The PDK used here is ASAP7 with modified .lib files: the timing, capacitance and power values were changed, while the .lef, .gds and wire RC files are unchanged. All results below are for the modified .lib, and differ from what the original PDK gives.

`config.mk`:
```
export PLATFORM = asap7
export DESIGN_NAME = wts_envelope_context_sequencer_flat
export DESIGN_NICKNAME = d
export VERILOG_FILES = /design/src/rtl/wts_eg_pkg.sv /design/src/rtl/wts_envelope_context_sequencer_if.sv /design/src/rtl/wts_eg_key_pending.sv /design/src/rtl/wts_envelope_context_sequencer.sv /design/src/flat_wrapper.sv
export SDC_FILE = /design/constraint.sdc
export NUM_CORES = 1
export LEC_CHECK = 0
export BC_NLDM_LIB_FILES = /design/modified/asap7sc7p5t_AO_RVT_FF_nldm_211120.lib /design/modified/asap7sc7p5t_INVBUF_RVT_FF_nldm_220122.lib /design/modified/asap7sc7p5t_OA_RVT_FF_nldm_211120.lib /design/modified/asap7sc7p5t_SIMPLE_RVT_FF_nldm_211120.lib /design/modified/asap7sc7p5t_SEQ_RVT_FF_nldm_220123.lib
export BUFFER_PORTS_ARGS = -buffer_cell BUFx2_ASAP7_75t_R
export CAP_MARGIN = 0
export CORE_MARGIN = 3
export CORE_UTILIZATION = 44
export CORNER = BC
export DETAILED_ROUTE_END_ITERATION = 8
export MAX_ROUTING_LAYER = M5
export PLACE_DENSITY = 0.75
export SLEW_MARGIN = 0
export SYNTH_ARGS = -nofsm -noshare
export SYNTH_HDL_FRONTEND = slang
export SYNTH_SLANG_ARGS = --single-unit
```
`constraint.sdc`:
```
# times in ps, capacitances in fF
create_clock -name clk -period 315 [get_ports clk]
set_input_delay 63 -clock clk [delete_from_list [all_inputs] [get_ports clk]]
set_output_delay 63 -clock clk [all_outputs]
set_load 0.5 [all_outputs]
```
`src/rtl/wts_eg_pkg.sv`:
```
// Shared encodings and widths for the wave-table envelope context sequencer.
package wts_eg_pkg;
    localparam int COUNTER_W = 16;
    localparam int STATE_W   = 3;
    localparam int LEVEL_W   = 7;
    localparam logic [LEVEL_W-1:0] LEVEL_MAX = 7'd64;

    typedef enum logic [STATE_W-1:0] {
        EG_IDLE    = 3'd0,
        EG_ATTACK  = 3'd1,
        EG_DECAY   = 3'd2,
        EG_SUSTAIN = 3'd3,
        EG_RELEASE = 3'd4
    } eg_state_e;

    typedef enum logic [1:0] {
        PEND_NONE = 2'd0,
        PEND_ON   = 2'd1,
        PEND_REL  = 2'd2,
        PEND_OFF  = 2'd3
    } pend_e;

    // Simultaneous requests resolve OFF > ON > REL.
    function automatic pend_e req_to_code(input logic on, input logic rel, input logic off);
        if (off)      return PEND_OFF;
        else if (on)  return PEND_ON;
        else if (rel) return PEND_REL;
        else          return PEND_NONE;
    endfunction
endpackage

```
`src/rtl/wts_envelope_context_sequencer_if.sv`:
```
// Bus between the context sequencer (master) and the combinational envelope kernel (slave).
interface wts_envelope_context_sequencer_if #(
    parameter int CH_BITS = 3
);
    import wts_eg_pkg::*;

    logic [CH_BITS-1:0]   slot_ch;
    logic                 key_on;
    logic                 key_release;
    logic                 key_off;
    logic [COUNTER_W-1:0] eg_counter;
    logic [STATE_W-1:0]   eg_state;
    logic [LEVEL_W-1:0]   eg_level;
    logic [COUNTER_W-1:0] eg_counter_next;
    logic [STATE_W-1:0]   eg_state_next;
    logic [LEVEL_W-1:0]   eg_level_next;

    modport master (
        output slot_ch, key_on, key_release, key_off,
        output eg_counter, eg_state, eg_level,
        input  eg_counter_next, eg_state_next, eg_level_next
    );

    modport slave (
        input  slot_ch, key_on, key_release, key_off,
        input  eg_counter, eg_state, eg_level,
        output eg_counter_next, eg_state_next, eg_level_next
    );
endinterface

```
`src/rtl/wts_eg_key_pending.sv`:
```
// Per-channel pending key codes; a code waits until its channel's slot is ticked.
module wts_eg_key_pending
    import wts_eg_pkg::*;
#(
    parameter int NUM_CH  = 6,
    parameter int CH_BITS = 3
) (
    input  logic               clk,
    input  logic               reset,
    input  logic [CH_BITS-1:0] i_req_ch,
    input  logic               i_req_key_on,
    input  logic               i_req_key_release,
    input  logic               i_req_key_off,
    input  logic               i_eg_tick,
    input  logic [CH_BITS-1:0] i_slot_ch,
    output pend_e              o_slot_code
);
    localparam logic [CH_BITS:0] LP_NUM_CH = (CH_BITS+1)'(NUM_CH);

    pend_e r_pend [NUM_CH];
    pend_e w_req_code;
    logic  w_req_vld;

    assign w_req_code = req_to_code(i_req_key_on, i_req_key_release, i_req_key_off);
    assign w_req_vld  = (w_req_code != PEND_NONE) && ({1'b0, i_req_ch} < LP_NUM_CH);

    // A new request beats the clear, so a request landing on its own slot's tick waits a full round.
    always_ff @(posedge clk) begin
        for (int n = 0; n < NUM_CH; n++) begin
            if (reset) begin
                r_pend[n] <= PEND_NONE;
            end else if (w_req_vld && (i_req_ch == CH_BITS'(n))) begin
                r_pend[n] <= w_req_code;
            end else if (i_eg_tick && (i_slot_ch == CH_BITS'(n))) begin
                r_pend[n] <= PEND_NONE;
            end
        end
    end

    assign o_slot_code = r_pend[i_slot_ch];
endmodule

```
`src/rtl/wts_envelope_context_sequencer.sv`:
```
// Time-multiplexes the envelope kernel across channels and owns their contexts.
// Optional readback mux built when WTS_EG_READBACK_EN is defined.
module wts_envelope_context_sequencer
    import wts_eg_pkg::*;
#(
    parameter int NUM_CH  = 6,
    parameter int CH_BITS = 3
) (
    input  logic                 clk,
    input  logic                 reset,
    input  logic [CH_BITS-1:0]   i_req_ch,
    input  logic                 i_req_key_on,
    input  logic                 i_req_key_release,
    input  logic                 i_req_key_off,
    input  logic                 i_eg_tick,
    wts_envelope_context_sequencer_if.master kern_if,
    output logic [NUM_CH-1:0]    o_ch_active,
    input  logic [CH_BITS-1:0]   i_rd_ch,
    output logic [LEVEL_W-1:0]   o_rd_level,
    output logic [STATE_W-1:0]   o_rd_state
);
    localparam logic [CH_BITS-1:0] LP_LAST_CH = CH_BITS'(NUM_CH - 1);

    logic [CH_BITS-1:0]   r_slot_ch;
    logic [COUNTER_W-1:0] r_ctx_counter [NUM_CH];
    logic [STATE_W-1:0]   r_ctx_state   [NUM_CH];
    logic [LEVEL_W-1:0]   r_ctx_level   [NUM_CH];
    logic [NUM_CH-1:0]    r_ch_active;
    pend_e                w_slot_code;

    wts_eg_key_pending #(
        .NUM_CH  (NUM_CH),
        .CH_BITS (CH_BITS)
    ) u_key_pending (
        .clk               (clk),
        .reset             (reset),
        .i_req_ch          (i_req_ch),
        .i_req_key_on      (i_req_key_on),
        .i_req_key_release (i_req_key_release),
        .i_req_key_off     (i_req_key_off),
        .i_eg_tick         (i_eg_tick),
        .i_slot_ch         (r_slot_ch),
        .o_slot_code       (w_slot_code)
    );

    always_ff @(posedge clk) begin
        if (reset) begin
            r_slot_ch   <= '0;
            r_ch_active <= '0;
            for (int n = 0; n < NUM_CH; n++) begin
                r_ctx_counter[n] <= '0;
                r_ctx_state[n]   <= '0;
                r_ctx_level[n]   <= '0;
            end
        end else begin
            if (i_eg_tick) begin
                r_ctx_counter[r_slot_ch] <= kern_if.eg_counter_next;
                r_ctx_state[r_slot_ch]   <= kern_if.eg_state_next;
                r_ctx_level[r_slot_ch]   <= kern_if.eg_level_next;
                r_slot_ch <= (r_slot_ch == LP_LAST_CH) ? '0 : r_slot_ch + 1'b1;
            end
            // Deliberately one cycle behind the context write-back.
            for (int n = 0; n < NUM_CH; n++) begin
                r_ch_active[n] <= (r_ctx_state[n] != '0);
            end
        end
    end

    assign kern_if.slot_ch     = r_slot_ch;
    assign kern_if.eg_counter  = r_ctx_counter[r_slot_ch];
    assign kern_if.eg_state    = r_ctx_state[r_slot_ch];
    assign kern_if.eg_level    = r_ctx_level[r_slot_ch];
    assign kern_if.key_on      = i_eg_tick && (w_slot_code == PEND_ON);
    assign kern_if.key_release = i_eg_tick && (w_slot_code == PEND_REL);
    assign kern_if.key_off     = i_eg_tick && (w_slot_code == PEND_OFF);
    assign o_ch_active         = r_ch_active;

`ifdef WTS_EG_READBACK_EN
    localparam logic [CH_BITS:0] LP_NUM_CH = (CH_BITS+1)'(NUM_CH);
    logic w_rd_vld;

    assign w_rd_vld   = ({1'b0, i_rd_ch} < LP_NUM_CH);
    assign o_rd_level = w_rd_vld ? r_ctx_level[i_rd_ch] : '0;
    assign o_rd_state = w_rd_vld ? r_ctx_state[i_rd_ch] : '0;
`else
    logic w_unused_rd_ch;

    assign w_unused_rd_ch = ^i_rd_ch;
    assign o_rd_level     = '0;
    assign o_rd_state     = '0;
`endif
endmodule

```
`src/flat_wrapper.sv`:
```
// flat-port wrapper written by rule: the top's interface ports become plain ports
module wts_envelope_context_sequencer_flat import wts_eg_pkg::*;
#(
    parameter int NUM_CH  = 6,
    parameter int CH_BITS = 3
)
  (clk, reset, i_req_ch, i_req_key_on, i_req_key_release, i_req_key_off, i_eg_tick, o_ch_active, i_rd_ch, o_rd_level, o_rd_state, kern_if_slot_ch, kern_if_key_on, kern_if_key_release, kern_if_key_off, kern_if_eg_counter, kern_if_eg_state, kern_if_eg_level, kern_if_eg_counter_next, kern_if_eg_state_next, kern_if_eg_level_next);
  wts_envelope_context_sequencer_if #(.CH_BITS(CH_BITS)) kern_if_i ();
  input  logic clk;
  input  logic reset;
  input  logic [CH_BITS-1:0] i_req_ch;
  input  logic i_req_key_on;
  input  logic i_req_key_release;
  input  logic i_req_key_off;
  input  logic i_eg_tick;
  output logic [NUM_CH-1:0] o_ch_active;
  input  logic [CH_BITS-1:0] i_rd_ch;
  output logic [LEVEL_W-1:0] o_rd_level;
  output logic [STATE_W-1:0] o_rd_state;
  output wire logic [$bits(kern_if_i.slot_ch)-1:0] kern_if_slot_ch;
  output wire logic [$bits(kern_if_i.key_on)-1:0] kern_if_key_on;
  output wire logic [$bits(kern_if_i.key_release)-1:0] kern_if_key_release;
  output wire logic [$bits(kern_if_i.key_off)-1:0] kern_if_key_off;
  output wire logic [$bits(kern_if_i.eg_counter)-1:0] kern_if_eg_counter;
  output wire logic [$bits(kern_if_i.eg_state)-1:0] kern_if_eg_state;
  output wire logic [$bits(kern_if_i.eg_level)-1:0] kern_if_eg_level;
  input wire logic [$bits(kern_if_i.eg_counter_next)-1:0] kern_if_eg_counter_next;
  input wire logic [$bits(kern_if_i.eg_state_next)-1:0] kern_if_eg_state_next;
  input wire logic [$bits(kern_if_i.eg_level_next)-1:0] kern_if_eg_level_next;
  assign kern_if_slot_ch = kern_if_i.slot_ch;
  assign kern_if_key_on = kern_if_i.key_on;
  assign kern_if_key_release = kern_if_i.key_release;
  assign kern_if_key_off = kern_if_i.key_off;
  assign kern_if_eg_counter = kern_if_i.eg_counter;
  assign kern_if_eg_state = kern_if_i.eg_state;
  assign kern_if_eg_level = kern_if_i.eg_level;
  assign kern_if_i.eg_counter_next = kern_if_eg_counter_next;
  assign kern_if_i.eg_state_next = kern_if_eg_state_next;
  assign kern_if_i.eg_level_next = kern_if_eg_level_next;
  wts_envelope_context_sequencer #(.NUM_CH(NUM_CH), .CH_BITS(CH_BITS)) u_core (.clk(clk), .reset(reset), .i_req_ch(i_req_ch), .i_req_key_on(i_req_key_on), .i_req_key_release(i_req_key_release), .i_req_key_off(i_req_key_off), .i_eg_tick(i_eg_tick), .kern_if(kern_if_i), .o_ch_active(o_ch_active), .i_rd_ch(i_rd_ch), .o_rd_level(o_rd_level), .o_rd_state(o_rd_state));
endmodule
```
`asap7_excerpts/config.mk`:
```
# From asap7/config.mk (excerpt)
# The design's config.mk overrides what is set with ?=.
export DONT_USE_CELLS          = *x1p*_ASAP7* *xp*_ASAP7*
export DONT_USE_CELLS          += SDF* ICG*
export IO_PLACER_H             ?= M4
export IO_PLACER_V             ?= M5
export PLACE_DENSITY ?= 0.60
export MIN_ROUTING_LAYER       ?= M2
export MIN_CLK_ROUTING_LAYER   ?= M4
export MAX_ROUTING_LAYER       ?= M7
```
`asap7_excerpts/tech.lef`:
```
# From asap7/lef/asap7_tech_1x_201209.lef (excerpt)
LAYER M1
  TYPE ROUTING ;
  DIRECTION VERTICAL ;
  PITCH 0.036 ;
  WIDTH 0.018 ;
END M1
LAYER M2
  TYPE ROUTING ;
  DIRECTION HORIZONTAL ;
  WIDTH 0.018 ;
  PITCH 0.045 0.036 ;
END M2
LAYER M3
  TYPE ROUTING ;
  DIRECTION VERTICAL ;
  PITCH 0.036 ;
  WIDTH 0.018 ;
END M3
LAYER M4
  TYPE ROUTING ;
  DIRECTION HORIZONTAL ;
  PITCH 0.048 ;
  WIDTH 0.024 ;
END M4
LAYER M5
  TYPE ROUTING ;
  DIRECTION VERTICAL ;
  PITCH 0.048 ;
  WIDTH 0.024 ;
END M5
LAYER M6
  TYPE ROUTING ;
  DIRECTION HORIZONTAL ;
  PITCH 0.064 ;
  WIDTH 0.032 ;
END M6
LAYER M7
  TYPE ROUTING ;
  DIRECTION VERTICAL ;
  PITCH 0.064 ;
  WIDTH 0.032 ;
  TYPE ROUTING ;
  DIRECTION VERTICAL ;
END M7
# From asap7/lef/asap7sc7p5t_28_R_1x_220121a.lef (excerpt)
SITE asap7sc7p5t
  CLASS CORE ;
  SIZE 0.054 BY 0.270 ;
END asap7sc7p5t
```
`asap7_excerpts/setRC.tcl`:
```
# From asap7/setRC.tcl (excerpt)
# kohm/um and fF/um, for estimates until the routed wires are extracted.
set_layer_rc -layer M2 -resistance 4.62311E-02 -capacitance 1.84542E-01
set_layer_rc -layer M3 -resistance 3.63251E-02 -capacitance 1.53955E-01
set_layer_rc -layer M4 -resistance 2.03083E-02 -capacitance 1.89434E-01
set_layer_rc -layer M5 -resistance 1.93005E-02 -capacitance 1.71593E-01
set_layer_rc -layer M6 -resistance 1.18619E-02 -capacitance 1.76146E-01
set_layer_rc -layer M7 -resistance 1.25311E-02 -capacitance 1.47030E-01
set_wire_rc -signal -resistance 3.23151E-02 -capacitance 1.73323E-01
set_wire_rc -clock -resistance 5.13971E-02 -capacitance 1.44549E-01
```
`asap7_excerpts/modified/cells.lib`:
```
/* Modified .lib (not the original ASAP7 values) */
/* Excerpt of the modified library that the flow read. Cells: for some kinds of gate, the type with
   the most total area after synthesis of run 1. Some cells of the worst setup path after layout of
   run 1 are included. Delay tables are given for some arcs of that path, cut to the rows and
   columns near its slews and loads. Where several tables fit an arc's edges, the slowest sets its
   delay; tables that set no delay on this path are left out. Further tables are examples, with
   their first few index points only. Units and nominal conditions, the same in each file, are given
   once. Other cells, attributes and tables are omitted. */
/* /design/modified/asap7sc7p5t_AO_RVT_FF_nldm_211120.lib (modified) */
library (asap7sc7p5t_AO_RVT_FF_nldm_211120) {
  delay_model : table_lookup;
  capacitive_load_unit (1,ff);
  leakage_power_unit : "1pW";
  time_unit : "1ps";
  voltage_unit : "1V";
  input_threshold_pct_fall : 50;
  input_threshold_pct_rise : 50;
  nom_voltage : 0.77;
  output_threshold_pct_fall : 50;
  output_threshold_pct_rise : 50;
  slew_lower_threshold_pct_fall : 10;
  slew_lower_threshold_pct_rise : 10;
  slew_upper_threshold_pct_fall : 90;
  slew_upper_threshold_pct_rise : 90;
  lu_table_template (delay_template_7x7_x1) {
    variable_1 : input_net_transition;
    variable_2 : total_output_net_capacitance;
  }
  cell (AO21x1_ASAP7_75t_R) {
    area : 0.08748;
    leakage_power () {
      value : 177.973;
    }
    pin (Y) {
      direction : output;
      function : "(A1 * A2) + (B)";
      max_capacitance : 46.08;
      timing () {
        related_pin : "A1";
        timing_sense : positive_unate;
        timing_type : combinational;
        cell_rise (delay_template_7x7_x1) {
          index_1 ("5, 10, 20");
          index_2 ("0.72, 1.44, 2.88");
          values ( \
            "18.2121, 21.5719, 27.5897", \
            "19.5089, 22.8741, 28.884", \
            "21.656, 25.0827, 31.1565" \
          );
        }
      }
    }
    pin (A1) {
      direction : input;
      capacitance : 0.79361;
    }
    pin (A2) {
      direction : input;
      capacitance : 0.811741;
    }
    pin (B) {
      direction : input;
      capacitance : 0.812113;
    }
  }
}
/* /design/modified/asap7sc7p5t_INVBUF_RVT_FF_nldm_220122.lib (modified) */
library (asap7sc7p5t_INVBUF_RVT_FF_nldm_211120) {
  lu_table_template (delay_template_7x7_x1) {
    variable_1 : input_net_transition;
    variable_2 : total_output_net_capacitance;
  }
  cell (BUFx2_ASAP7_75t_R) {
    area : 0.0729;
    leakage_power () {
      value : 156.561;
    }
    pin (Y) {
      direction : output;
      function : "A";
      max_capacitance : 92.16;
    }
    pin (A) {
      direction : input;
      capacitance : 0.536649;
    }
  }
  cell (BUFx6f_ASAP7_75t_R) {
    area : 0.1458;
    pin (Y) {
      direction : output;
      function : "A";
      max_capacitance : 184.32;
      timing () {
        related_pin : "A";
        timing_sense : positive_unate;
        timing_type : combinational;
        cell_rise (delay_template_7x7_x1) {
          index_1 ("20, 40, 80");
          index_2 ("5.76, 11.52");
          values ( \
            "23.4601, 27.4961", \
            "28.3193, 32.4564", \
            "34.6791, 38.9544" \
          );
        }
      }
    }
    pin (A) {
      direction : input;
      capacitance : 1.23984;
    }
  }
  cell (INVx1_ASAP7_75t_R) {
    area : 0.04374;
    leakage_power () {
      value : 82.519;
    }
    pin (Y) {
      direction : output;
      function : "!A";
      max_capacitance : 46.08;
      timing () {
        related_pin : "A";
        timing_sense : negative_unate;
        timing_type : combinational;
        cell_rise (delay_template_7x7_x1) {
          index_1 ("5, 10, 20");
          index_2 ("0.72, 1.44, 2.88");
          values ( \
            "6.94988, 9.59248, 14.7671", \
            "8.92764, 11.8428, 16.9941", \
            "11.7266, 15.5987, 21.7003" \
          );
        }
      }
    }
    pin (A) {
      direction : input;
      capacitance : 0.704227;
    }
  }
}
/* /design/modified/asap7sc7p5t_OA_RVT_FF_nldm_211120.lib (modified) */
library (asap7sc7p5t_OA_RVT_FF_nldm_211120) {
  lu_table_template (delay_template_7x7_x1) {
    variable_1 : input_net_transition;
    variable_2 : total_output_net_capacitance;
  }
  power_lut_template (power_template_7x7_x1) {
    variable_1 : input_transition_time;
    variable_2 : total_output_net_capacitance;
  }
  cell (OA211x2_ASAP7_75t_R) {
    area : 0.11664;
    pin (Y) {
      direction : output;
      function : "(A1 * B * C) + (A2 * B * C)";
      max_capacitance : 92.16;
      timing () {
        related_pin : "C";
        timing_sense : positive_unate;
        timing_type : combinational;
        when : "(A1 * A2 * B)";
        cell_fall (delay_template_7x7_x1) {
          index_1 ("10, 20, 40");
          index_2 ("1.44, 2.88");
          values ( \
            "34.9781, 38.5377", \
            "38.9806, 42.5462", \
            "47.6361, 51.2041" \
          );
        }
      }
    }
    pin (A1) {
      direction : input;
      capacitance : 0.524931;
    }
    pin (A2) {
      direction : input;
      capacitance : 0.553306;
    }
    pin (B) {
      direction : input;
      capacitance : 0.423906;
    }
    pin (C) {
      direction : input;
      capacitance : 0.433843;
    }
  }
  cell (OA21x2_ASAP7_75t_R) {
    area : 0.10206;
    leakage_power () {
      value : 304.27;
    }
    pin (Y) {
      direction : output;
      function : "(A1 * B) + (A2 * B)";
      max_capacitance : 92.16;
      internal_power () {
        related_pin : "B";
        when : "(!A1 * A2)";
        rise_power (power_template_7x7_x1) {
          index_1 ("5, 10");
          index_2 ("1.44, 2.88, 5.76");
          values ( \
            "0.289641, 0.303045, 0.317982", \
            "0.281771, 0.294285, 0.310015" \
          );
        }
      }
    }
    pin (A1) {
      direction : input;
      capacitance : 0.599806;
    }
    pin (A2) {
      direction : input;
      capacitance : 0.629035;
    }
    pin (B) {
      direction : input;
      capacitance : 0.617231;
    }
  }
}
/* /design/modified/asap7sc7p5t_SIMPLE_RVT_FF_nldm_211120.lib (modified) */
library (asap7sc7p5t_SIMPLE_RVT_FF_nldm_250407) {
  lu_table_template (delay_template_7x7) {
    variable_1 : input_net_transition;
    variable_2 : total_output_net_capacitance;
  }
  power_lut_template (power_template_7x7) {
    variable_1 : input_transition_time;
    variable_2 : total_output_net_capacitance;
  }
  cell (AND2x2_ASAP7_75t_R) {
    area : 0.08748;
    pin (Y) {
      direction : output;
      function : "(A * B)";
      max_capacitance : 92.16;
      timing () {
        related_pin : "A";
        timing_sense : positive_unate;
        timing_type : combinational;
        cell_fall (delay_template_7x7) {
          index_1 ("10, 20, 40");
          index_2 ("1.44, 2.88, 5.76");
          values ( \
            "19.6229, 22.3079, 26.8772", \
            "23.5807, 26.267, 30.8412", \
            "29.8471, 32.6519, 37.3258" \
          );
        }
      }
    }
    pin (A) {
      direction : input;
      capacitance : 0.599459;
    }
    pin (B) {
      direction : input;
      capacitance : 0.611632;
    }
  }
  cell (AND3x1_ASAP7_75t_R) {
    area : 0.08748;
    cell_leakage_power : 141.861;
    leakage_power () {
      value : 141.861;
    }
    pin (Y) {
      direction : output;
      function : "(A * B * C)";
      max_capacitance : 46.08;
    }
    pin (A) {
      direction : input;
      capacitance : 0.692521;
    }
    pin (B) {
      direction : input;
      capacitance : 0.649194;
    }
    pin (C) {
      direction : input;
      capacitance : 0.684142;
    }
  }
  cell (NAND2x1_ASAP7_75t_R) {
    area : 0.08748;
    cell_leakage_power : 106.613;
    leakage_power () {
      value : 106.613;
    }
    pin (Y) {
      direction : output;
      function : "(!A) + (!B)";
      max_capacitance : 46.08;
      timing () {
        related_pin : "B";
        timing_sense : negative_unate;
        timing_type : combinational;
        cell_fall (delay_template_7x7) {
          index_1 ("5, 10, 20");
          index_2 ("0.72, 1.44");
          values ( \
            "6.90828, 8.98911", \
            "8.45186, 10.9437", \
            "10.236, 13.5438" \
          );
        }
      }
      internal_power () {
        related_pin : "B";
        rise_power (power_template_7x7) {
          index_1 ("5, 10");
          index_2 ("0.72, 1.44");
          values ( \
            "0.427337, 0.467217", \
            "0.389756, 0.424357" \
          );
        }
      }
    }
    pin (A) {
      direction : input;
      capacitance : 1.23004;
    }
    pin (B) {
      direction : input;
      capacitance : 1.23183;
    }
  }
  cell (NOR2x1_ASAP7_75t_R) {
    area : 0.08748;
    cell_leakage_power : 84.8649;
    leakage_power () {
      value : 84.8649;
    }
    pin (Y) {
      direction : output;
      function : "(!A * !B)";
      max_capacitance : 46.08;
      timing () {
        related_pin : "A";
        timing_sense : negative_unate;
        timing_type : combinational;
        cell_rise (delay_template_7x7) {
          index_1 ("5, 10, 20");
          index_2 ("0.72, 1.44, 2.88");
          values ( \
            "10.9144, 13.9532, 19.8966", \
            "12.8749, 16.0107, 21.9838", \
            "15.4006, 19.1393, 25.7764" \
          );
        }
      }
    }
    pin (A) {
      direction : input;
      capacitance : 1.06765;
    }
    pin (B) {
      direction : input;
      capacitance : 1.08211;
    }
  }
  cell (OR3x1_ASAP7_75t_R) {
    area : 0.08748;
    cell_leakage_power : 120.859;
    leakage_power () {
      value : 120.859;
    }
    pin (Y) {
      direction : output;
      function : "(A) + (B) + (C)";
      max_capacitance : 46.08;
      timing () {
        related_pin : "C";
        timing_sense : positive_unate;
        timing_type : combinational;
        cell_fall (delay_template_7x7) {
          index_1 ("10, 20");
          index_2 ("1.44, 2.88");
          values ( \
            "34.5659, 40.9106", \
            "37.0854, 43.4331" \
          );
        }
      }
    }
    pin (A) {
      direction : input;
      capacitance : 0.902099;
    }
    pin (B) {
      direction : input;
      capacitance : 0.846198;
    }
    pin (C) {
      direction : input;
      capacitance : 0.89185;
    }
  }
  cell (TIELOx1_ASAP7_75t_R) {
    area : 0.04374;
    cell_leakage_power : 3.7062;
    leakage_power () {
      value : 3.7062;
    }
    pin (L) {
      direction : output;
      function : "0";
    }
  }
  cell (XNOR2x2_ASAP7_75t_R) {
    area : 0.16038;
    cell_leakage_power : 325.71;
    leakage_power () {
      value : 325.71;
    }
    pin (Y) {
      direction : output;
      function : "(A * B) + (!A * !B)";
      max_capacitance : 92.16;
      timing () {
        related_pin : "A";
        timing_sense : non_unate;
        timing_type : combinational;
        cell_rise (delay_template_7x7) {
          index_1 ("5, 10, 20");
          index_2 ("1.44, 2.88, 5.76");
          values ( \
            "28.2, 31.2837, 36.82", \
            "29.7714, 32.8624, 38.3931", \
            "32.5215, 35.6086, 41.1536" \
          );
        }
      }
    }
    pin (A) {
      direction : input;
      capacitance : 1.43938;
    }
    pin (B) {
      direction : input;
      capacitance : 1.34907;
    }
  }
}
/* /design/modified/asap7sc7p5t_SEQ_RVT_FF_nldm_220123.lib (modified) */
library (asap7sc7p5t_SEQ_RVT_FF_nldm_220123) {
  lu_table_template (delay_template_7x7) {
    variable_1 : input_net_transition;
    variable_2 : total_output_net_capacitance;
  }
  power_lut_template (passive_power_template_7x1) {
    variable_1 : input_transition_time;
  }
  cell (DFFHQNx1_ASAP7_75t_R) {
    area : 0.2916;
    leakage_power () {
      value : 357.154;
    }
    pin (QN) {
      direction : output;
      function : "IQN";
      max_capacitance : 46.08;
    }
    pin (CLK) {
      direction : input;
      capacitance : 0.52201;
      internal_power () {
        when : "(!D * !QN)";
        fall_power (passive_power_template_7x1) {
          index_1 ("5, 10, 20");
          values ( \
            "0.861327, 0.854374, 0.848186" \
          );
        }
      }
    }
    pin (D) {
      direction : input;
      capacitance : 0.62135;
    }
    ff (IQN,IQNN) {
      clocked_on : "CLK";
      next_state : "!D";
    }
  }
  cell (DFFHQNx3_ASAP7_75t_R) {
    area : 0.32076;
    pin (QN) {
      direction : output;
      function : "IQN";
      max_capacitance : 92.16;
      timing () {
        related_pin : "CLK";
        timing_sense : non_unate;
        timing_type : rising_edge;
        cell_rise (delay_template_7x7) {
          index_1 ("5, 10, 20");
          index_2 ("1.44, 2.88, 5.76");
          values ( \
            "62.2301, 66.6109, 73.7224", \
            "64.4343, 68.8249, 75.9433", \
            "68.0988, 72.4748, 79.5839" \
          );
        }
      }
    }
    pin (CLK) {
      direction : input;
      capacitance : 0.522174;
    }
    pin (D) {
      direction : input;
      capacitance : 0.621641;
    }
    ff (IQN,IQNN) {
      clocked_on : "CLK";
      next_state : "!D";
    }
  }
}
```
Results with the modified .lib:
# Cells and area after synthesis of run 1, for the excerpt's cell types
# synth_cells_by_type
lib_cell	n	total_area_um2
DFFHQNx1	232	67.651
OA21x2	159	16.228
NAND2x1	159	13.909
OA211x2	106	12.364
BUFx2	81	5.905
AND3x1	61	5.336
INVx1	122	5.336
OR3x1	61	5.336
AO21x1	34	2.974
AND2x2	32	2.799
BUFx6f	9	1.312
NOR2x1	15	1.312
XNOR2x2	1	0.160
TIELOx1	1	0.044
types not in the excerpt (25)	207	24.232
all cells	1280	164.900

# Slew, load and delay along the final worst setup path of run 1
# Loads are pin plus wire capacitance. Wire resistance can move a delay away from a plain table lookup.
# layout_launch
kind	reg2out
launch_clock_arrival_ps	101.9
# layout_arcs
lib_cell	pins	edge_in_out	input_wire_delay_ps	input_transition_ps	fanout	load_fF	arc_delay_ps	out_arrival_ps
DFFHQNx3	CLK to QN	rise to rise	0.0	16.3	2	5.13	76.5	178.4
BUFx12f	A to Y	rise to rise	0.5	36.4	13	24.62	28.7	207.5
BUFx6f	A to Y	rise to rise	9.8	40.8	8	7.60	29.6	247.0
NAND2x1	B to Y	rise to fall	0.5	16.6	1	0.60	9.1	256.6
OA211x2	C to Y	fall to fall	0.1	12.0	1	1.02	34.7	291.4
OR3x1	C to Y	fall to fall	0.1	13.5	1	1.50	35.6	327.1
AND2x2	A to Y	fall to fall	0.2	19.8	1	0.57	21.9	349.2
BUFx2	A to Y	fall to fall	0.0	6.4	1	1.36	18.9	368.1
# layout_capture
t_arrival_ps	368.3
required_time_ps	252.0
slack_ps	-116.3

Results with the modified .lib:
==> impl_metrics.json, run 1 <==
{
  "grt-ovfl-total": 0,
  "power.internal_mw": 2.469,
  "antenna_left": 0,
  "p_switching_mw": 0.6933,
  "cp_cell_sequence": "BUFx12f -> BUFx6f -> NAND2x1 -> OA211x2 -> OR3x1 -> AND2x2 -> BUFx2",
  "switching_share_pct": 21.92,
  "dieArea_um2": 643.1,
  "finalSetupTns_ps": -3234,
  "drv_slew": 0,
  "highest_layer": "M5",
  "async_flop_share_pct": 0,
  "utilization_pct": 50.12,
  "vdd_ir_drop_max_mv": 4.288,
  "cts_tree": "done",
  "slew_headroom_pct": 29.31,
  "vias": 11680,
  "netlist.area_leader.share_pct": 41.03,
  "cts-root-buf": "BUFx4",
  "slowest_delay_ps": 76,
  "hold_viol": 0,
  "m3WireLength_um": 1756,
  "finalCritPeriodShare_pct": 136.9,
  "fill_cells": 1787,
  "port_buffers": 72,
  "p_comb_share_pct": 21.4,
  "fin_total_pwr_mw": 3.163,
  "postSynthCellCount": 1280,
  "route.detailed.drc": 0,
  "ys.flop_type": "DFFHQNx1",
  "max-cap-violations": 0,
  "wl_per_cell_um": 2.405,
  "start_util_pct": 45.13,
  "clk_latency_ps": 102,
  "p_per_area_nw_per_um2": 17270,
  "grt_max_degree": 54,
  "period_minus_slack_ps": 431.3,
  "setup_violations": 29,
  "antenna-diode-count": 0,
  "wl_m4_um": 431,
  "core-area_um2": 365.4,
  "ys.warnings.count": 3,
  "numCtsBuffers": 27,
  "yosys.area.top_type": "DFFHQNx1",
  "worstSetupPathType": "register to primary output",
  "p_leak_nw": 272.3,
  "die_width_um": 25.36,
  "m2Wirelength_um": 1426,
  "status": "finished, violations left",
  "drive_gt1_share_pct": 41.71,
  "htreeDepth": 1,
  "skew_ps": 6.010,
  "dr.pass1.iters": 4,
  "drt-total-wl_um": 3716,
  "gp_congestion": 0.5989,
  "clkPwrFrac_pct": 33.0,
  "worst_path_max_delay_cell": "DFFHQNx3",
  "pwr-share-seq_pct": 45.6,
  "tightest_slew_ps": 226.2,
  "ys_top_cells_by_count": "DFFHQNx1 (232), NAND2x1 (159), OA21x2 (159)",
  "synthesis.area_um2": 164.9,
  "routed_via_density": 7.562,
  "worstSetupStartpointType": "register",
  "crit_arrival_ps": 368,
  "grt_pass1_wl_um": 5584,
  "avgSynthCellArea_um2": 0.1288,
  "yosysUniqueCellTypes": 39,
  "seq_area_frac_synth_pct": 41.03,
  "finish.net_count": 1424,
  "clkSinkCount": 232,
  "final_cell_area_um2": 183.1,
  "hold_path_class": "input pin to register",
  "grt_usage_pct": 8.590,
  "post-dp-hpwl_um": 2576,
  "area_delta_synth_final_pct": 11.04,
  "synth.most_common_cell": "DFFHQNx1",
  "ys_seq_elements": 232,
  "dpl_worst_slack_ps": -8.195,
  "worst_setup_path_end_kind": "primary output",
  "ys_top_cells_by_area": "DFFHQNx1 (41%), OA21x2 (9.8%), NAND2x1 (8.4%)",
  "dr.first_iter.drc_count": 198,
  "die_h_um": 25.36,
  "top_level_ports": 86,
  "cp.required_ps": 252,
  "violations": "setup timing",
  "worst_slack_ps": -116.3,
  "fmaxAchievable_mhz": 2319,
  "dpl_cell_area_um2": 170.1,
  "clk_pin_slew_ps": 17,
  "clk_path_buf_depth": 3,
  "critPathMaxFanout": 13,
  "num_rows": 70,
  "rsz0062_at_grt": "yes",
  "grt_pass1_vias": 10140
}
==> cells by family after synthesis <==
family	synth area share, %
AOI/OAI and AO/OA	29.89
xor gates and xnor gates	0.09726
buffers and inverters	10.23
DFF	41.03
other	0.02653
and+or+nand+nor	18.73
==> state kept, by name (all words and copies together), names as in the netlist, named ones only <==
name,flops
u_core.kern_if.slot_ch,3
u_core.o_ch_active,6
u_core.r_ctx_counter,128
u_core.r_ctx_level,56
u_core.r_ctx_state,24
u_core.u_key_pending.r_pend,12
==> metal layers <==
layer  vias to the layer above  GRT usage, %
M7                           -             -
M2                        6293         16.01
M1                        4578             -
M3                         713         12.97
M5                           0         1.270
M4                          99         1.668
M6                           0             -
==> power groups by stage <==
stage	Clock (mW)	Sequential (mW)	Combinational, mW
after floorplan	0	1.48	0.516
after global placement	0	1.49	0.616
after detailed placement	0	1.49	0.620
after CTS	1.05	1.44	0.663
after global routing	1.09	1.44	0.701
final	1.04	1.44	0.676
==> cells in the final DEF (no fill, tap or decap), types with 2 or more instances in the layout <==
| cell type | netlist | final |
|---|---|---|
| OR4x2 | 0 | 2 |
| BUFx8 | 0 | 24 |
| OR3x1 | 61 | 61 |
| INVx2 | 1 | 4 |
| NOR2x1 | 15 | 15 |
| BUFx12f | 3 | 10 |
| DFFHQNx1 | 232 | 229 |
| DFFHQNx2 | 0 | 2 |
| AND3x1 | 61 | 61 |
| OR3x2 | 2 | 2 |
| NAND2x1 | 159 | 154 |
| AO22x1 | 9 | 9 |
| OAI22x1 | 8 | 8 |
| OAI21x1 | 85 | 85 |
| OA211x2 | 106 | 106 |
| BUFx4f | 15 | 10 |
| NAND2x2 | 1 | 6 |
| AO21x2 | 20 | 20 |
| OR2x2 | 3 | 3 |
| BUFx4 | 0 | 4 |
| AND2x2 | 32 | 32 |
| BUFx3 | 16 | 50 |
| BUFx2 | 81 | 123 |
| OR5x2 | 0 | 3 |
| AO221x1 | 3 | 2 |
| AO21x1 | 34 | 34 |
| OA21x2 | 159 | 159 |
| AO32x1 | 19 | 19 |
| INVx1 | 122 | 120 |
| AOI21x1 | 2 | 2 |
| TIELOx1 | 1 | 10 |
| BUFx6f | 9 | 18 |
| AND4x1 | 6 | 6 |
==> what timing repair did <==
item | 4_1_cts | 5_1_grt
cloned | 0 | 2
hold endpoints to repair | 113 | 30
setup buffers | 1 | 1
pin swaps | 1 | 8
gates resized for setup | 38 | 12
hold buffers | 38 | 17
setup endpoints to repair | 29 | 30
==> critical path: cells and delay by family (launching register included) <==
family / cells / cell delay (ps)
buf+inv: 3 / 77
simple gates: 3 / 67
flops: 1 / 76
compound gates: 1 / 35
==> per-stage QoR <==
| step | hold slack, ps | std cells |
|---|---|---|
| after floorplan | 47.95 | 1289 |
| after global placement | 49.64 | 1438 |
| after detailed placement | 50.44 | 1438 |
| after CTS | 0.2635 | 1525 |
| after global routing | 0.1758 | 1545 |
| final | 4.862 | 1545 |
==> cell type report <==
cell class	instances	area [µm²]	share of cell area [%]
clock buffers	47	6.357	3.472
clock inverters	1	0.05832	0.03185
flip-flops and latches	232	67.71	36.98
well taps	140	4.082	2.229
tie cells	10	0.4374	0.2389
multi-input cells	797	80.71	44.08
inverters	126	5.745	3.137
repair buffers	192	18.01	9.834
==> final timing paths <==
check                               startpoint                           endpoint  slack, ps  depth (start not counted)
min reg2reg  u_core.u_key_pending.r_pend[5][0]  u_core.u_key_pending.r_pend[5][0]         51                          1
max                                   register              kern_if_eg_counter[2]       -116                          7
max reg2reg          u_core.kern_if.slot_ch[2]         u_core.r_ctx_counter[2][4]         20                          5
min                   kern_if_eg_level_next[4]           u_core.r_ctx_level[0][4]          5                          3
Note: power is estimated with default switching activity, not from simulation.
==> run 2: changes to the inputs <==
--- a/config.mk
+++ b/config.mk
@@ -6,7 +6,7 @@
 export NUM_CORES = 1
 export LEC_CHECK = 0
 export BC_NLDM_LIB_FILES = /design/modified/asap7sc7p5t_AO_RVT_FF_nldm_211120.lib /design/modified/asap7sc7p5t_INVBUF_RVT_FF_nldm_220122.lib /design/modified/asap7sc7p5t_OA_RVT_FF_nldm_211120.lib /design/modified/asap7sc7p5t_SIMPLE_RVT_FF_nldm_211120.lib /design/modified/asap7sc7p5t_SEQ_RVT_FF_nldm_220123.lib
-export BUFFER_PORTS_ARGS = -buffer_cell BUFx2_ASAP7_75t_R
+export BUFFER_PORTS_ARGS = -buffer_cell BUFx4_ASAP7_75t_R
 export CAP_MARGIN = 0
 export CORE_MARGIN = 3
 export CORE_UTILIZATION = 44
Results with the modified .lib:
==> run 2 against run 1 <==
The run still ends with setup timing unresolved. Routed wire length is 0.19% higher. Flip-flop and latch count did not move. Non-clock buffer count rose by 9. Clock skew grew 1.2 ps. Count of clock-buffer cells in the layout shrank 2. Critical path depth is the same. Combinational power grew 3%. Largest cell class unchanged.
==> impl_metrics.json, run 2 (synthesis gave the netlist of run 1 again) <==
{
  "status": "finished, violations left",
  "violations": "setup timing",
  "max-cap-violations": 0,
  "dr.pass1.iters": 4,
  "globalRoutem3Util_pct": 13.32,
  "grt_util_m4_pct": 1.543,
  "worstSetupStartpointType": "register",
  "wl_per_cell_um": 2.393,
  "layout_commonest_cell": "DFFHQNx1",
  "clk_path_buf_depth": 3,
  "fill_cells": 1777,
  "worst_setup_path_end_kind": "primary output",
  "dpl_cell_area_um2": 173.1,
  "critPathMaxFanout": 15,
  "vdd_ir_drop_max_mv": 4.899,
  "p_leak_nw": 274.8,
  "grt-ovfl-total": 0,
  "worst-path-buf-inv": 3,
  "cp_top_family": "buffers and inverters",
  "grt_max_degree": 44,
  "finish.net_count": 1433,
  "area_delta_synth_final_pct": 12.22,
  "top_level_ports": 86,
  "p_per_area_nw_per_um2": 17320,
  "core-area_um2": 365.4,
  "fmaxAchievable_mhz": 2260,
  "grt_usage_pct": 8.743,
  "slew_headroom_pct": 57.23,
  "drv_slew": 0,
  "grt_pass1_wl_um": 5654,
  "rr_endpoint": "u_core.r_ctx_counter[4][13]",
  "route.detailed.drc": 0,
  "worst_slack_ps": -127.5,
  "finalCritPeriodShare_pct": 140.5,
  "hold_path_class": "input pin to register",
  "start_util_pct": 45.13,
  "dr.first_iter.drc_count": 247,
  "worstSetupPathType": "register to primary output",
  "port_buffers": 72,
  "worstHoldPathCells": 3,
  "period_minus_slack_ps": 442.5,
  "largest_registers": "u_core.r_ctx_counter x128, u_core.r_ctx_level x56, u_core.r_ctx_state x24",
  "skew_ps": 7.227,
  "die_width_um": 25.36,
  "antenna-diode-count": 0,
  "use_m2_pct": 16.09,
  "cts-root-buf": "BUFx4",
  "r2r_slack_ps": 31,
  "rsz0062_at_grt": "yes",
  "clk_latency_ps": 106,
  "cts_tree": "done",
  "hold_viol": 0,
  "worst_path_max_delay_cell": "DFFHQNx3",
  "vias": 11820,
  "busiest_layer": "M2",
  "largest_reg_flops": 128,
  "dieArea_um2": 643.1,
  "whs_endpoint": "u_core.r_ctx_level[0][5]",
  "grt_pass1_vias": 10310,
  "tightest_slew_ps": 136.9,
  "reg2reg_depth": 5,
  "antenna_left": 0,
  "gp_congestion": 0.6121,
  "final_cell_mix": "DFFHQNx1 (228), NAND2x1 (159), OA21x2 (159)",
  "setup_violations": 29,
  "cp.required_ps": 252,
  "slowest_delay_ps": 73,
  "clk_pin_slew_ps": 18,
  "utilization_pct": 50.65,
  "drt-total-wl_um": 3723,
  "drive_gt1_share_pct": 41.88,
  "routed_via_density": 7.593,
  "htreeDepth": 1,
  "clkSinkCount": 232,
  "post-dp-hpwl_um": 2538,
  "cpMostUsedCell": "BUFx6f",
  "reg2reg_from": "u_core.kern_if.slot_ch[1]",
  "largest-register": "u_core.r_ctx_counter",
  "hold_start": "kern_if_eg_level_next[5]",
  "num_rows": 70,
  "final_cell_area_um2": 185.0,
  "numCtsBuffers": 27,
  "cp_cell_sequence": "BUFx6f -> BUFx6f -> NAND2x1 -> OA211x2 -> OR3x1 -> AND2x2 -> BUFx4",
  "die_h_um": 25.36,
  "crit_arrival_ps": 379
}
-- run 2: changes by cell type in the layout (fill, tap and decap cells not counted), moves of 2 or more --
cell,change
BUFx12f,-7
BUFx4,+70
BUFx3,-18
INVx2,+2
BUFx6f,+12
NAND2x2,-5
BUFx4f,+2
BUFx2,-52
NAND2x1,+5
-- run 2: routing by layer --
metal	routed length (µm)	up-vias	part of all wire, %
M1	-	4598	-
M2	1426	6444	38
M3	1766	675	47
M4	415	98	11
M5	115	0	3.1
M6	0	0	0
M7	0	-	0
-- run 2: repair_timing --
item                                    CTS  global route
resized for setup                         7             5
hold endpoints to repair                114            31
endpoints found under the setup margin   30            31
hold buffers                             47            17
setup buffers                             1             0
-- run 2: where the power goes --
part	switching, mW	total [mW]	internal (mW)
sequential	0.0463	1.44	1.39
clock	0.407	1.07	0.665
combinational	0.254	0.693	0.439
total	0.708	3.21	2.50
-- run 2: layout make-up --
class,count,area [µm²],area share (%)
clock buffers,45,6.299,3.404
clock inverters,5,0.3499,0.1891
inverters,126,5.745,3.104
multi-input cells,797,80.42,43.46
flip-flops and latches,232,67.72,36.60
well taps,140,4.082,2.206
tie cells,10,0.4374,0.2364
repair buffers,201,19.99,10.80
-- run 2: through the flow --
stage	cells	hold slack [ps]	worst slack, ps	TNS [ps]	power [mW]
floorplan	1289	47.95	25.43	0	1.997
global placement	1441	50.35	-9.855	-185.6	2.148
detailed placement	1441	50.15	-10.95	-193.1	2.153
CTS	1539	0.4216	-127.2	-3578	3.205
global route	1556	0.4122	-139.4	-3902	3.276
finish	1556	4.893	-127.5	-3546	3.206
-- run 2: how the worst max path moves through the flow --
stage	slack (ps)	end	start	cells after the start
global route	-139	kern_if_eg_counter[7]	register	7
global placement	-10	kern_if_eg_counter[5]	register	7
detailed placement	-11	kern_if_eg_counter[6]	register	7
finish	-127	kern_if_eg_counter[9]	register	7
CTS	-127	kern_if_eg_counter[6]	register	7
floorplan	25	kern_if_eg_counter[0]	register	7
-- run 2: worst min-delay path, cell delays in order --
cell,delay [ps]
BUFx2,15
BUFx4,28
OA21x2,22
==> run 3: changes to the inputs <==
--- a/config.mk
+++ b/config.mk
@@ -11,6 +11,7 @@
 export CORE_MARGIN = 3
 export CORE_UTILIZATION = 44
 export CORNER = BC
+export CTS_BUF_LIST = BUFx4_ASAP7_75t_R BUFx8_ASAP7_75t_R
 export DETAILED_ROUTE_END_ITERATION = 8
 export MAX_ROUTING_LAYER = M5
 export PLACE_DENSITY = 0.75
Results with the modified .lib:
==> run 3 against run 2 <==
The run still ends with setup timing unresolved. Flip-flop and latch count stayed put. Die area stayed put. Core utilization is 0.25 points higher. Clock power is 12% higher. Non-clock buffer count is 1 higher. Maximum frequency is 0.30% higher. Sequential share of layout area is 0.18 points lower. Design area is 0.50% higher. Register-to-register slack hardly changed. Worst setup slack better by 1.3 ps. Highest routed layer unchanged. Final cell count hardly changed.
==> impl_metrics.json, run 3 (synthesis gave the netlist of run 1 again) <==
{
  "status": "finished, violations left",
  "violations": "setup timing",
  "max-cap-violations": 0,
  "top_level_ports": 86,
  "drive_gt1_share_pct": 41.85,
  "antenna_left": 0,
  "cp_top_family": "buffers and inverters",
  "use_m2_pct": 16.22,
  "worstSetupPathType": "register to primary output",
  "die_width_um": 25.36,
  "hold_path_class": "input pin to register",
  "m2Wirelength_um": 1452,
  "dr.first_iter.drc_count": 274,
  "worst_slack_ps": -126.2,
  "worst_setup_path_end_kind": "primary output",
  "cp.required_ps": 252,
  "slowest_delay_ps": 73,
  "pwr-share-seq_pct": 43.2,
  "p_per_area_nw_per_um2": 17940,
  "tightest_slew_ps": 138.7,
  "num_rows": 70,
  "grt_pass1_vias": 10330,
  "post-dp-hpwl_um": 2538,
  "largest_reg_flops": 128,
  "crit_arrival_ps": 378,
  "wl_per_cell_um": 2.399,
  "grt_pass1_wl_um": 5687,
  "port_buffers": 72,
  "clk_latency_ps": 106,
  "layout_commonest_cell": "DFFHQNx1",
  "dr.pass1.iters": 4,
  "gp_congestion": 0.6121,
  "setup_violations": 29,
  "grt-ovfl-total": 0,
  "finalCritPeriodShare_pct": 140.0,
  "grt_usage_pct": 8.781,
  "htreeDepth": 1,
  "largest_registers": "u_core.r_ctx_counter x128, u_core.r_ctx_level x56, u_core.r_ctx_state x24",
  "worst-path-buf-inv": 3,
  "routed_via_density": 7.595,
  "p_leak_nw": 276.7,
  "clk_path_buf_depth": 3,
  "power.internal_mw": 2.629,
  "dpl_cell_area_um2": 173.1,
  "finish.net_count": 1434,
  "period_minus_slack_ps": 441.2,
  "switching_share_pct": 21.16,
  "drt-total-wl_um": 3736,
  "drv_slew": 0,
  "regArea_um2": 67.72,
  "clkSinkCount": 232,
  "vias": 11830,
  "grt_max_degree": 44,
  "core-area_um2": 365.4,
  "cts-root-buf": "BUFx4",
  "final_cell_mix": "DFFHQNx1 (228), NAND2x1 (159), OA21x2 (159)",
  "m3WireLength_um": 1765,
  "fmaxAchievable_mhz": 2267,
  "area_delta_synth_final_pct": 12.78,
  "finalSetupTns_ps": -3525,
  "critPathMaxFanout": 15,
  "p_comb_share_pct": 20.8,
  "clk_pin_slew_ps": 18,
  "dieArea_um2": 643.1,
  "final_cell_area_um2": 186.0,
  "skew_ps": 7.308,
  "multi_input_area_um2": 80.41,
  "largest-register": "u_core.r_ctx_counter",
  "vdd_ir_drop_max_mv": 4.618,
  "busiest_layer": "M2",
  "fill_cells": 1774,
  "rsz0062_at_grt": "yes",
  "worst_path_max_delay_cell": "DFFHQNx3",
  "globalRoutem3Util_pct": 13.34,
  "wl_m4_um": 409,
  "cpMostUsedCell": "BUFx6f",
  "cp_cell_sequence": "BUFx6f -> BUFx6f -> NAND2x1 -> OA211x2 -> OR3x1 -> AND2x2 -> BUFx4",
  "clkPwrFrac_pct": 36.0,
  "antenna-diode-count": 0,
  "p_switching_mw": 0.7059,
  "slew_headroom_pct": 56.65,
  "cts_tree": "done",
  "worstSetupStartpointType": "register",
  "hold_viol": 0,
  "grt_util_m4_pct": 1.608,
  "start_util_pct": 45.13,
  "route.detailed.drc": 0,
  "numCtsBuffers": 27,
  "die_h_um": 25.36
}
-- run 3: cell types whose count changed in the layout (fill, tap and decap cells not counted), sizes merged --
cell  change
BUF       +1
-- run 3: worst register-to-register path, stage by stage, from the launching register on --
cell,delay (ps)
DFFHQNx2,80
INVx5,17
OR5x2,77
BUFx3,48
OAI21x1,27
OA21x2,23
-- run 3: final timing paths --
check                                    start                                end  slack [ps]  cells after the start
min                   kern_if_eg_level_next[4]           u_core.r_ctx_level[2][4]           5                      3
max reg2reg          u_core.kern_if.slot_ch[1]        u_core.r_ctx_counter[4][13]          32                      5
min reg2reg  u_core.u_key_pending.r_pend[2][1]  u_core.u_key_pending.r_pend[2][1]          51                      1
max                                   register              kern_if_eg_counter[1]        -126                      7
-- run 3: power by group through the flow --
stage,sequential [mW],clock [mW],combinational [mW]
global placement,1.49,0,0.661
CTS,1.44,1.21,0.687
detailed placement,1.49,0,0.664
global route,1.44,1.24,0.721
finish,1.44,1.20,0.693
floorplan,1.48,0,0.516
-- run 3: metrics by stage --
step           hold slack [ps]  instances  util [%]  worst slack [ps]  power (mW)
4_1_cts                0.06321       1541     50.51            -127.0       3.334
3_5_place_dp             50.15       1441     47.38            -10.95       2.153
6_report                 4.855       1557     50.90            -126.2       3.335
3_3_place_gp             50.35       1441     47.38            -9.855       2.148
2_1_floorplan            47.95       1289         -             25.43       1.997
5_1_grt                 0.1331       1557     50.90            -139.8       3.407
-- run 3: what timing repair did --
item,4_1_cts,5_1_grt
hold buffers,48,16
resized for setup,8,4
setup endpoints to repair,30,31
setup buffers,1,0
hold endpoints to repair,114,35
pin swaps,1,0
cloned,1,0
-- run 3: layout make-up --
| type | instances | share of cell area [%] |
|---|---|---|
| multi-input combinational | 797 | 43.24 |
| inverter | 126 | 3.089 |
| sequential | 232 | 36.42 |
| timing repair buffer | 202 | 10.80 |
| tie | 10 | 0.2352 |
| tap | 140 | 2.195 |
| clock buffer | 45 | 3.842 |
| clock inverter | 5 | 0.1882 |
-- run 3: per-layer routing --
layer,part of all wire (%),up-vias
M3,47,661
M5,2.9,0
M6,0,0
M4,11,89
M7,0,-
M1,-,4600
M2,39,6476
